==> src/rtl/router_pkt_gen.sv <==
// Packet source for router_top: header, LFSR payload and parity byte per start request,
// with every byte held while the router asserts busy.
module router_pkt_gen #(
   parameter logic [7:0]  SEED       = 8'hA5,
   parameter int unsigned GAP_CYCLES = 2,
   parameter int unsigned CNT_W      = 16
) (
   input  logic             clock,
   input  logic             reset,
   input  logic             start,
   input  logic [1:0]       addr,
   input  logic [5:0]       payload_len,
   input  logic             busy,
   output logic [7:0]       pkt_data,
   output logic             pkt_valid,
   output logic             gen_active,
   output logic             done,
   output logic             len_err,
   output logic [CNT_W-1:0] pkt_count
);

   typedef enum logic [2:0] {
      IDLE,
      HEADER,
      PAYLOAD,
      PARITY,
      GAP
   } state_t;

   // Only meaningful when GAP_CYCLES > 0; the GAP state is unreachable otherwise.
   localparam logic [3:0] GAP_LAST = 4'(GAP_CYCLES - 1);

   state_t           state_q, state_d;
   logic [7:0]       data_q, data_d;
   logic             valid_q, valid_d;
   logic             active_q, active_d;
   logic             done_q, done_d;
   logic             len_err_q, len_err_d;
   logic [CNT_W-1:0] cnt_q, cnt_d;
   logic [7:0]       lfsr_q, lfsr_d;
   logic [7:0]       par_q, par_d;
   logic [5:0]       len_q, len_d;
   logic [5:0]       bcnt_q, bcnt_d;
   logic [3:0]       gap_q, gap_d;
   logic [7:0]       lfsr_nx;

   // x^8+x^6+x^5+x^4+1, Fibonacci form shifting left.
   assign lfsr_nx = {lfsr_q[6:0], lfsr_q[7] ^ lfsr_q[5] ^ lfsr_q[4] ^ lfsr_q[3]};

   always_ff @(posedge clock or posedge reset) begin
      if (reset) begin
         state_q   <= IDLE;
         data_q    <= '0;
         valid_q   <= 1'b0;
         active_q  <= 1'b0;
         done_q    <= 1'b0;
         len_err_q <= 1'b0;
         cnt_q     <= '0;
         lfsr_q    <= SEED;
         par_q     <= '0;
         len_q     <= '0;
         bcnt_q    <= '0;
         gap_q     <= '0;
      end else begin
         state_q   <= state_d;
         data_q    <= data_d;
         valid_q   <= valid_d;
         active_q  <= active_d;
         done_q    <= done_d;
         len_err_q <= len_err_d;
         cnt_q     <= cnt_d;
         lfsr_q    <= lfsr_d;
         par_q     <= par_d;
         len_q     <= len_d;
         bcnt_q    <= bcnt_d;
         gap_q     <= gap_d;
      end
   end

   always_comb begin
      state_d   = state_q;
      data_d    = data_q;
      valid_d   = valid_q;
      done_d    = 1'b0;
      len_err_d = 1'b0;
      cnt_d     = cnt_q;
      lfsr_d    = lfsr_q;
      par_d     = par_q;
      len_d     = len_q;
      bcnt_d    = bcnt_q;
      gap_d     = gap_q;

      unique case (state_q)
         IDLE: begin
            if (start) begin
               if (payload_len != 6'd0) begin
                  len_d   = payload_len;
                  data_d  = {payload_len, addr};
                  par_d   = {payload_len, addr};
                  valid_d = 1'b1;
                  state_d = HEADER;
               end else begin
                  len_err_d = 1'b1;
               end
            end
         end
         HEADER: begin
            if (!busy) begin
               data_d  = lfsr_q;
               par_d   = par_q ^ lfsr_q;
               lfsr_d  = lfsr_nx;
               bcnt_d  = 6'd1;
               state_d = PAYLOAD;
            end
         end
         PAYLOAD: begin
            if (!busy) begin
               if (bcnt_q < len_q) begin
                  data_d = lfsr_q;
                  par_d  = par_q ^ lfsr_q;
                  lfsr_d = lfsr_nx;
                  bcnt_d = bcnt_q + 6'd1;
               end else begin
                  data_d  = par_q;
                  valid_d = 1'b0;
                  state_d = PARITY;
               end
            end
         end
         PARITY: begin
            if (!busy) begin
               data_d  = '0;
               done_d  = 1'b1;
               cnt_d   = cnt_q + CNT_W'(1);
               gap_d   = '0;
               state_d = (GAP_CYCLES == 0) ? IDLE : GAP;
            end
         end
         GAP: begin
            if (gap_q == GAP_LAST) state_d = IDLE;
            else                   gap_d   = gap_q + 4'd1;
         end
         default: state_d = IDLE;
      endcase

      active_d = (state_d != IDLE);
   end

   assign pkt_data   = data_q;
   assign pkt_valid  = valid_q;
   assign gen_active = active_q;
   assign done       = done_q;
   assign len_err    = len_err_q;
   assign pkt_count  = cnt_q;

endmodule

==> config.mk <==
export PLATFORM = ihp-sg13g2
export DESIGN_NAME = router_pkt_gen
export DESIGN_NICKNAME = d
export VERILOG_FILES = /design/src/rtl/router_pkt_gen.sv
export SDC_FILE = /design/constraint.sdc
export NUM_CORES = 1
export LEC_CHECK = 0
export BUFFER_PORTS_ARGS = -buffer_cell sg13g2_buf_2
export CORE_MARGIN = 20
export CORE_UTILIZATION = 45
export CTS_CLUSTER_SIZE = 8
export DETAILED_ROUTE_END_ITERATION = 10
export GPL_ROUTABILITY_DRIVEN = 0
export PLACE_DENSITY = 0.72
export SYNTH_ARGS = -nofsm -noshare
export SYNTH_HDL_FRONTEND = slang
export SYNTH_SLANG_ARGS = --single-unit
==> constraint.sdc <==
create_clock -name clock -period 1.9 [get_ports clock]
set_clock_uncertainty 0.05 [all_clocks]
set_input_delay 0.19 -clock clock [delete_from_list [all_inputs] [get_ports clock]]
set_output_delay 0.19 -clock clock [all_outputs]
set_load 0.03 [all_outputs]
==> run metrics, run 1 <==
share of the synthesized area in the top cell type between 50% and 60%; ys flop type dfrbpq_1; IO buf count 39; Internal 0.00376 W; flop-to-flop setup slack approximately 0.26 ns; Metal4 routed WL ~120 µm; die area about 0.024 mm²; Reg2Reg Launch Point state_q[0]; chip height ~150 µm; first-pass GRT wire length 16000 µm; Worst slew margin between 80% and 90%; wire per inst 24.2 µm; vias per cell between 6 and 7; die width 154 µm; Logic pwr share a little under a third; CP dominant cell by count a21oi_1; status complete, but fails checks; Starting Density between 40% and 50%; Leakage 401 nW; syn_area_per_cell roughly 17 µm²; Clock transition at path regs 0.03 ns; Tmin final about 1.6 ns; Yosys cell types 33; Syn Std Cell Area 0.00587 mm²; Switch Pwr about 0.0016 W; post-DP HPWL between 7000 and 8000 µm; post-synthesis sequential area ratio between 50% and 60%; Final nets 420; total of warnings raised by yosys 1; top-count cell post-synth dfrbpq_1; Total Wirelength 9840 µm; remaining antenna violation count 0; CP arrival between 1.5 and 2 ns; CP max stage delay about 0.34 ns; clk root buf buf_4; RSZ-0062 raised after global routing no; highest clock rate ~610 MHz; largest net degree at the start of global routing 17; tap cells 0; WL Metal3 around 4400 µm; vias in the first global route between 2000 and 3000; final slew viol count 0; Hold Fails Final Rpt 0; DRC 0; r2r endpoint par_q[6]; Metal2 wire length roughly 5300 µm; post-synth net total 355; Gate Count Post-Synth around 340; max-fanout violation count 1; initial drt markers 103; worst reg-to-reg path cell count 7; CTS H-tree depth 4; total grt overflow 0; Worst EP required 2.05 ns; max cap viols 0; Hold WC Path Type in2reg; num rows 29; maximum VDD drop about 7 mV; CTS-repair resized insts 0; Critical Path Sink Type flop; postcts setup bufs 0; vias 2551; Worst-Margin Slew around 0.40 ns; Synth area leaders dfrbpq_1, a21oi_1, xnor2_1; clock share of power between 15 and 20%; dpl ws 0.292 ns; Bufs on Longest Clock Path 2; sw frac 29.4%; Worst Slack Setup Final approximately 0.26 ns; Hold Crit Start start; drt pass-1 iters 4; failing checks max-fanout violations; initial antenna violation count 0; CP max FO 8; PwrDens 803 mW/mm²; Reg power frac between 50% and 60%; final setup fails 0; Crit-path slowest cell a221oi_1; CTS tree done; cells along the critical path nor2_1, nand3b_1, nand2b_1, a221oi_1, buf_1, a21oi_1, a21oi_1; area grow syn2layout 13.2%; io pins 40; total CTS buffers 17; crit path launch type flop; Yosys reg bits 63; Core ar. between 0.01 and 0.015 mm²; CTS sink cnt between 60 and 70; GR Util All Layers 5.92%; total power 0.00533 W; share of cells above drive strength 1 15.7%; cts hold-fix bufs 0; Worst-Skew Late Latency ~0.33 ns; Worst Hold Margin about 0.023 ns; commonest cells in the synthesized netlist dfrbpq_1, a21oi_1, nand2_1; Period Utilization, post-route between 80% and 90%; Antenna Cells 0; area leader, netlist dfrbpq_1; Hold Path Sink len_err; setup TNS 0 ns; Hold Crit Depth 3; path type of the worst setup path reg2reg
==> metrics by stage <==
step / cell area (µm²) / util (%) / std cells
6_report: 6640 / 53.2 / 407
4_1_cts: 6640 / 53.2 / 407
3_3_place_gp: 6240 / 50.1 / 389
5_1_grt: 6640 / 53.2 / 407
2_1_floorplan: 5870 / - / 343
3_5_place_dp: 6240 / 50.1 / 389
==> sequential cells by signal, summed over array words and instances, names as in the netlist <==
register	cells
done	1
lfsr_q	8
len_q	6
bcnt_q	6
len_err	1
par_q	8
state_q	3
gap_q	4
pkt_valid	1
gen_active	1
pkt_count	16
pkt_data	8
==> cell type report <==
cell class / count / area, µm²
clock buffer: 17 / 392
clock inverter: 1 / 5.44
fill: 703 / 5830
inverter: 21 / 114
multi-input combinational: 242 / 2510
sequential: 63 / 3090
timing repair buffer: 63 / 533
==> placed cells by master, fill, tap and decap left out, types with 10 or more instances in the layout <==
cell type	count
buf_1	21
nand2_1	27
xnor2_1	19
o21ai_1	19
buf_2	42
a221oi_1	11
a22oi_1	10
dfrbpq_1	63
nor2_1	22
buf_8	16
inv_1	22
nand3_1	18
mux2_1	10
a21oi_1	42
nand2b_1	10
==> layer usage <==
metal | global-route usage [%] | up-vias | share of wire (%)
Metal3 | 9.46 | 27 | 45
Metal4 | 0 | 0 | 1.2
Metal2 | 14.8 | 1147 | 54
Metal5 | 0 | - | 0
Metal1 | - | 1377 | -
==> critical path: cells and delay by family (launching register included) <==
| family | cells | cell delay (ns) |
|---|---|---|
| and+or+nand+nor | 3 | 0.52 |
| AOI/OAI and AO/OA | 3 | 0.50 |
| DFF | 1 | 0.25 |
| buffers and inverters | 1 | 0.21 |
==> power groups by stage <==
stage / registers, W / logic (W) / clock network, W
after floorplan: 0.00280 / 0.00115 / 0
after global placement: 0.00274 / 0.00157 / 0
after detailed placement: 0.00276 / 0.00160 / 0
after CTS: 0.00274 / 0.00161 / 0.00100
after global routing: 0.00279 / 0.00179 / 0.00105
final: 0.00274 / 0.00161 / 0.000982
==> worst max-delay path by stage <==
stage               slack [ns]       start  cells after the start   endpoint
floorplan                 0.35       reset                      1  bcnt_q[0]
global placement          0.37  state_q[0]                      7   par_q[5]
detailed placement        0.29  state_q[0]                      7   par_q[5]
CTS                       0.27  state_q[0]                      7   par_q[5]
global route              0.13  state_q[0]                      7   par_q[6]
finish                    0.26  state_q[0]                      7   par_q[6]
==> cells by family after synthesis <==
| logic type | Yosys count | synth area share, % |
|---|---|---|
| AO/OA/AOI/OAI | 85 | 14.7 |
| AND/OR/NAND/NOR | 124 | 19.3 |
| XOR/XNOR | 23 | 5.69 |
| buffers and inverters | 38 | 4.64 |
| multiplexers | 10 | 3.09 |
| flip-flops | 63 | 52.6 |
(Power assumes the default switching activity.)
==> run 2, diff against run 1 <==
PLACE_DENSITY = 0.66   (was 0.72)
SLEW_MARGIN = 5   (was unset)
==> run 2 against run 1 <==
Against the previous run:
- the flow still finishes with violations (max-fanout violations)
- sequential power about the same
- cell count up 0.49%
- hold slack improved by 0.015 ns
- via count up 0.39%
- power rose by 0.47%
- combinational power hardly changed
- utilization increased by 0.22 points
- critical endpoint is now par_q[5]
==> run metrics, run 2 (synthesis gave the netlist of run 1 again) <==
Core ar. 0.0125 mm² (unchanged); Clock transition at path regs 0.03 ns (about the same); Worst slew margin 81.4% (-2.8 points); Worst Hold Margin 0.0382 ns (+0.0154 ns); Metal2 wire length 4920 µm (-7.6%); WL Metal3 4730 µm (+7.7%); Worst-Margin Slew 0.467 ns (+0.0700 ns); Period Utilization, post-route 89.0% (+2.5 points); cells along the critical path nor2_1, nand3b_1, nand2b_1, a221oi_1, buf_1, a21oi_1, a21oi_1; CTS-repair resized insts 0 (unchanged); postcts setup bufs 0 (unchanged); RSZ-0062 raised after global routing no; CP dominant cell by count a21oi_1; final setup fails 0 (unchanged); Top delay family on crit path compound AO/OA/AOI/OAI gates; largest net degree at the start of global routing 17 (unchanged); commonest cells after routing, fill and taps aside dfrbpq_1, a21oi_1, buf_2; DRC 0 (unchanged); Metal2 usage 13.5% (-1.3 points); Finished Layout Cells 409 (+0.49%); Antenna Cells 0 (unchanged); Cells after DPL 391 (+0.51%); failing checks max-fanout violations; CP max stage delay 0.43 ns (+0.09 ns); share of cells above drive strength 1 15.4% (-0.32 points); Largest register FFs 16 (unchanged); commonest non-fill, non-tap cell in the layout dfrbpq_1; total power 0.00535 W (+0.47%); post-DP HPWL 7610 µm (-0.83%); Design Area, Final 0.00667 mm² (+0.41%); crit path launch type flop; Metal3 usage 10.0% (+0.57 points); Total Wirelength 9740 µm (-1.0%); die width 154 µm (unchanged); CP max FO 8 (unchanged); tap cells 0 (unchanged); wire per inst 23.8 µm (-1.5%); Critical Path Sink Type flop; busiest layer in global routing Metal2; first-pass GRT wire length 15600 µm (-2.3%); Leakage 396 nW (-1.4%); maximum VDD drop 10.1 mV (+40%); Hold WC Path Type in2reg; Bufs on Longest Clock Path 2 (unchanged); Hold Fails Final Rpt 0 (unchanged); setup TNS 0 ns (unchanged); IO buf count 39 (unchanged); flop-to-flop setup slack 0.21 ns (-0.05 ns); initial drt markers 136 (+32%); initial antenna violation count 0 (unchanged); CTS H-tree depth 4 (unchanged); Metal4 routed WL 88 µm (-28%); Layout fillers 721 (+2.6%); vias 2561 (+0.39%); io pins 40 (unchanged); Multi-input gate area 0.00251 mm² (unchanged); total grt overflow 0 (unchanged); Final nets 422 (+0.48%); PwrDens 803 mW/mm² (about the same); max-fanout violation count 1 (unchanged); Starting Density 47.0% (unchanged); Tmin final 1.69 ns (+0.0473 ns); CP arrival 1.85 ns (+0.05 ns); Metal4 Resource Use GR 0% (unchanged); Worst EP required 2.06 ns (about the same); CTS tree done; cts hold-fix bufs 0 (unchanged); GR Util All Layers 5.79% (-0.13 points); vias in the first global route 2630 (+2.1%); clk root buf buf_4; Placed Area 0.00627 mm² (+0.44%); Worst-Skew Late Latency 0.33 ns (about the same); register area 0.00309 mm² (unchanged); status complete, but fails checks; vias per cell 6.26 (about the same); die area 0.0238 mm² (unchanged); Buf/Inv on CP 1 (unchanged); path type of the worst setup path reg2reg; highest clock rate 592 MHz (-2.8%); total CTS buffers 17 (unchanged); remaining antenna violation count 0 (unchanged); drt pass-1 iters 4 (unchanged); max cap viols 0 (unchanged); final slew viol count 0 (unchanged); Crit-path slowest cell a221oi_1; chip height 154 µm (unchanged); num rows 29 (unchanged); CTS sink cnt 63 (unchanged); area grow syn2layout 13.6%
==> run 2: cell count changes in the layout (fill, tap and decap cells not counted), sizes merged <==
cell / before / now
buf: 80 / 82
==> run 2: tightest hold or removal path, stage by stage <==
cell and delay, ns:
buf_2 0.06, nand3b_1 0.06, nor2_1 0.06
==> run 2: path summary, 6_finish.rpt <==
kind,startpoint,depth (start not counted),end
min in group asynchronous,reset,2,lfsr_q[7]
setup / recovery,state_q[0],7,par_q[5]
hold reg to reg,pkt_count[15],1,pkt_count[15]
max in group asynchronous,reset,4,len_err
hold / removal,start,3,len_err
setup reg to reg,state_q[0],7,par_q[5]
==> run 2: area by class of cell <==
type,instances,area share (%)
Clock inverter,1,0.0817
Inverter,21,1.71
Timing Repair Buffer,65,8.41
Sequential cell,63,46.3
Multi-Input combinational cell,242,37.6
Clock buffer,17,5.88
==> run 2: per-layer routing <==
metal   vias to the layer above  share of wire [%]
Metal3                       29                 49
Metal5                        -                  0
Metal2                     1155                 51
Metal4                        0               0.90
Metal1                     1377                  -
==> run 2: stage by stage <==
stage	setup slack (ns)	util, %
CTS	0.202	53.5
floorplan	0.348	-
global placement	0.332	50.3
detailed placement	0.215	50.3
global route	0.0590	53.5
finish	0.210	53.5
==> run 2: where the power goes <==
part	internal, W	total [W]	switching, W
logic	0.000694	0.00162	0.000929
registers	0.00246	0.00275	0.000288
clock network	0.000634	0.000985	0.000351
==> run 3, diff against run 2 <==
==> constraint.sdc (replaced) <==
create_clock -name clock -period 1.9 [get_ports clock]
set_clock_uncertainty 0.05 [all_clocks]
set_input_delay 0.38 -clock clock [delete_from_list [all_inputs] [get_ports clock]]
set_output_delay 0.38 -clock clock [all_outputs]
set_load 0.03 [all_outputs]
==> run 3 against run 2 <==
Against the previous run:
- hold slack gained 0.18 ns
- register-to-register slack better by 0.04 ns
- critical path type unchanged
- sequential share of layout area increased by 0.050 points
- count of clock-buffer cells in the layout is the same
- the run still ends with max-fanout violations unresolved
- cell area down 0.11%
- utilization shrank 0.058 points
- routed wire length up 2.7%
- via count is essentially flat
- worst setup slack better by 0.041 ns
- sequential power is essentially flat
- highest routed layer unchanged
- first-iteration DRC count decreased by 29%
==> run metrics, run 3 (synthesis gave the netlist of run 1 again) <==
CP dominant cell by count a21oi_1; Finished Layout Cells 410 (+0.24%); flop-to-flop setup slack 0.25 ns (+0.04 ns); Bufs on Longest Clock Path 2 (unchanged); Metal4 routed WL 39 µm (-56%); die width 154 µm (unchanged); RSZ-0062 raised after global routing no; cells along the critical path nor2_1, nand3b_1, nand2b_1, a221oi_1, buf_1, a21oi_1, a21oi_1; chip height 154 µm (unchanged); Worst slew margin 85.4% (+4.0 points); commonest cells after routing, fill and taps aside dfrbpq_1, a21oi_1, buf_2; Clock transition at path regs 0.03 ns (about the same); crit path launch type flop; Hold Fails Final Rpt 0 (unchanged); total grt overflow 0 (unchanged); CTS H-tree depth 4 (unchanged); Period Utilization, post-route 86.8% (-2.2 points); Core ar. 0.0125 mm² (unchanged); CP arrival 1.81 ns (-0.04 ns); CTS tree done; num rows 29 (unchanged); drt pass-1 iters 4 (unchanged); postcts setup bufs 0 (unchanged); Tmin final 1.65 ns (-0.0409 ns); WL Metal3 4690 µm (-0.82%); first-pass GRT wire length 16600 µm (+6.0%); Leakage 393 nW (-0.61%); final slew viol count 0 (unchanged); tap cells 0 (unchanged); dpl ws 0.251 ns (+0.0362 ns); vias in the first global route 2740 (+4.2%); vias 2563 (+0.078%); largest net degree at the start of global routing 17 (unchanged); PwrDens 802 mW/mm² (-0.18%); Hold Crit Depth 3 (unchanged); Hold WC Path Type in2reg; IO buf count 39 (unchanged); post-DP HPWL 7750 µm (+1.9%); remaining antenna violation count 0 (unchanged); setup TNS 0 ns (unchanged); Reg2Reg Launch Point state_q[0]; CTS-repair resized insts 0 (unchanged); GR Util All Layers 6.13% (+0.34 points); Crit-path slowest cell a221oi_1; Largest register FFs 16 (unchanged); Critical Path Sink Type flop; DRC 0 (unchanged); total power 0.00534 W (-0.29%); Hold Crit Start start; Starting Density 47.0% (unchanged); Antenna Cells 0 (unchanged); initial drt markers 96 (-29%); Cells after DPL 392 (+0.26%); cts hold-fix bufs 0 (unchanged); Hold Path Sink len_err; Metal2 wire length 5270 µm (+7.1%); Worst EP required 2.06 ns (about the same); Worst Slack Setup Final 0.251 ns (+0.0409 ns); max-fanout violation count 1 (unchanged); Top delay family on crit path simple AND/OR/NAND/NOR gates; highest clock rate 606 MHz (+2.5%); Final nets 423 (+0.24%); vias per cell 6.25 (-0.17%); Util after Layout 53.4% (-0.058 points); Worst-Skew Late Latency 0.34 ns (about the same); share of cells above drive strength 1 15.4% (-0.038 points); CTS sink cnt 63 (unchanged); Buf/Inv on CP 1 (unchanged); max cap viols 0 (unchanged); io pins 40 (unchanged); worst reg-to-reg path cell count 7 (unchanged); path type of the worst setup path reg2reg; final setup fails 0 (unchanged); maximum VDD drop 10.2 mV (+0.55%); Worst-Margin Slew 0.367 ns (-0.100 ns); status complete, but fails checks; commonest non-fill, non-tap cell in the layout dfrbpq_1; Total Wirelength 10000 µm (+2.7%); die area 0.0238 mm² (unchanged); total CTS buffers 17 (unchanged); r2r endpoint par_q[1]; clk root buf buf_4; CP max FO 8 (unchanged); initial antenna violation count 0 (unchanged); CP max stage delay 0.31 ns (-0.12 ns); area grow syn2layout 13.5%; number of cells on the critical path 7 (unchanged); wire per inst 24.4 µm (+2.4%); failing checks max-fanout violations
## run 3: cell count changes in the layout (fill, tap and decap cells not counted), sizes merged
cell  delta
buf      +1
## run 3: tightest hold or removal path, delay by kind of cell
| family | cells | cell delay (ns) |
|---|---|---|
| simple gates | 2 | 0.12 |
| buf+inv | 1 | 0.06 |
## run 3: layout make-up
cell class	instances	area [µm²]
fill	722	5810
multi-input combinational	242	2510
clock buffer	17	392
inverter	21	114
timing repair buffer	66	553
sequential	63	3090
clock inverter	1	5.44
## run 3: power breakdown
part / switching [W] / total [W] / internal [W]
combinational: 0.000929 / 0.00160 / 0.000671
clock: 0.000359 / 0.000995 / 0.000635
sequential: 0.000287 / 0.00274 / 0.00246
## run 3: how the worst max path moves through the flow
stage                     from       endpoint  slack (ns)
floorplan                reset      bcnt_q[0]        0.16
global placement          busy  pkt_count[15]        0.30
detailed placement        busy  pkt_count[15]        0.25
CTS                 state_q[0]       par_q[1]        0.25
global route        state_q[0]       par_q[3]        0.11
finish              state_q[0]       par_q[1]        0.25
## run 3: layer usage
layer	share of wire [%]	global-route usage (%)	up-vias
Metal1	-	-	1383
Metal2	53	14.5	1168
Metal3	47	10.5	12
Metal4	0.39	0	0
Metal5	0	0	-
## run 3: through the flow
stage / area [µm²] / hold slack (ns)
floorplan: 5870 / 0.217
global placement: 6260 / 0.228
detailed placement: 6260 / 0.226
CTS: 6660 / 0.207
global route: 6660 / 0.206
finish: 6660 / 0.213
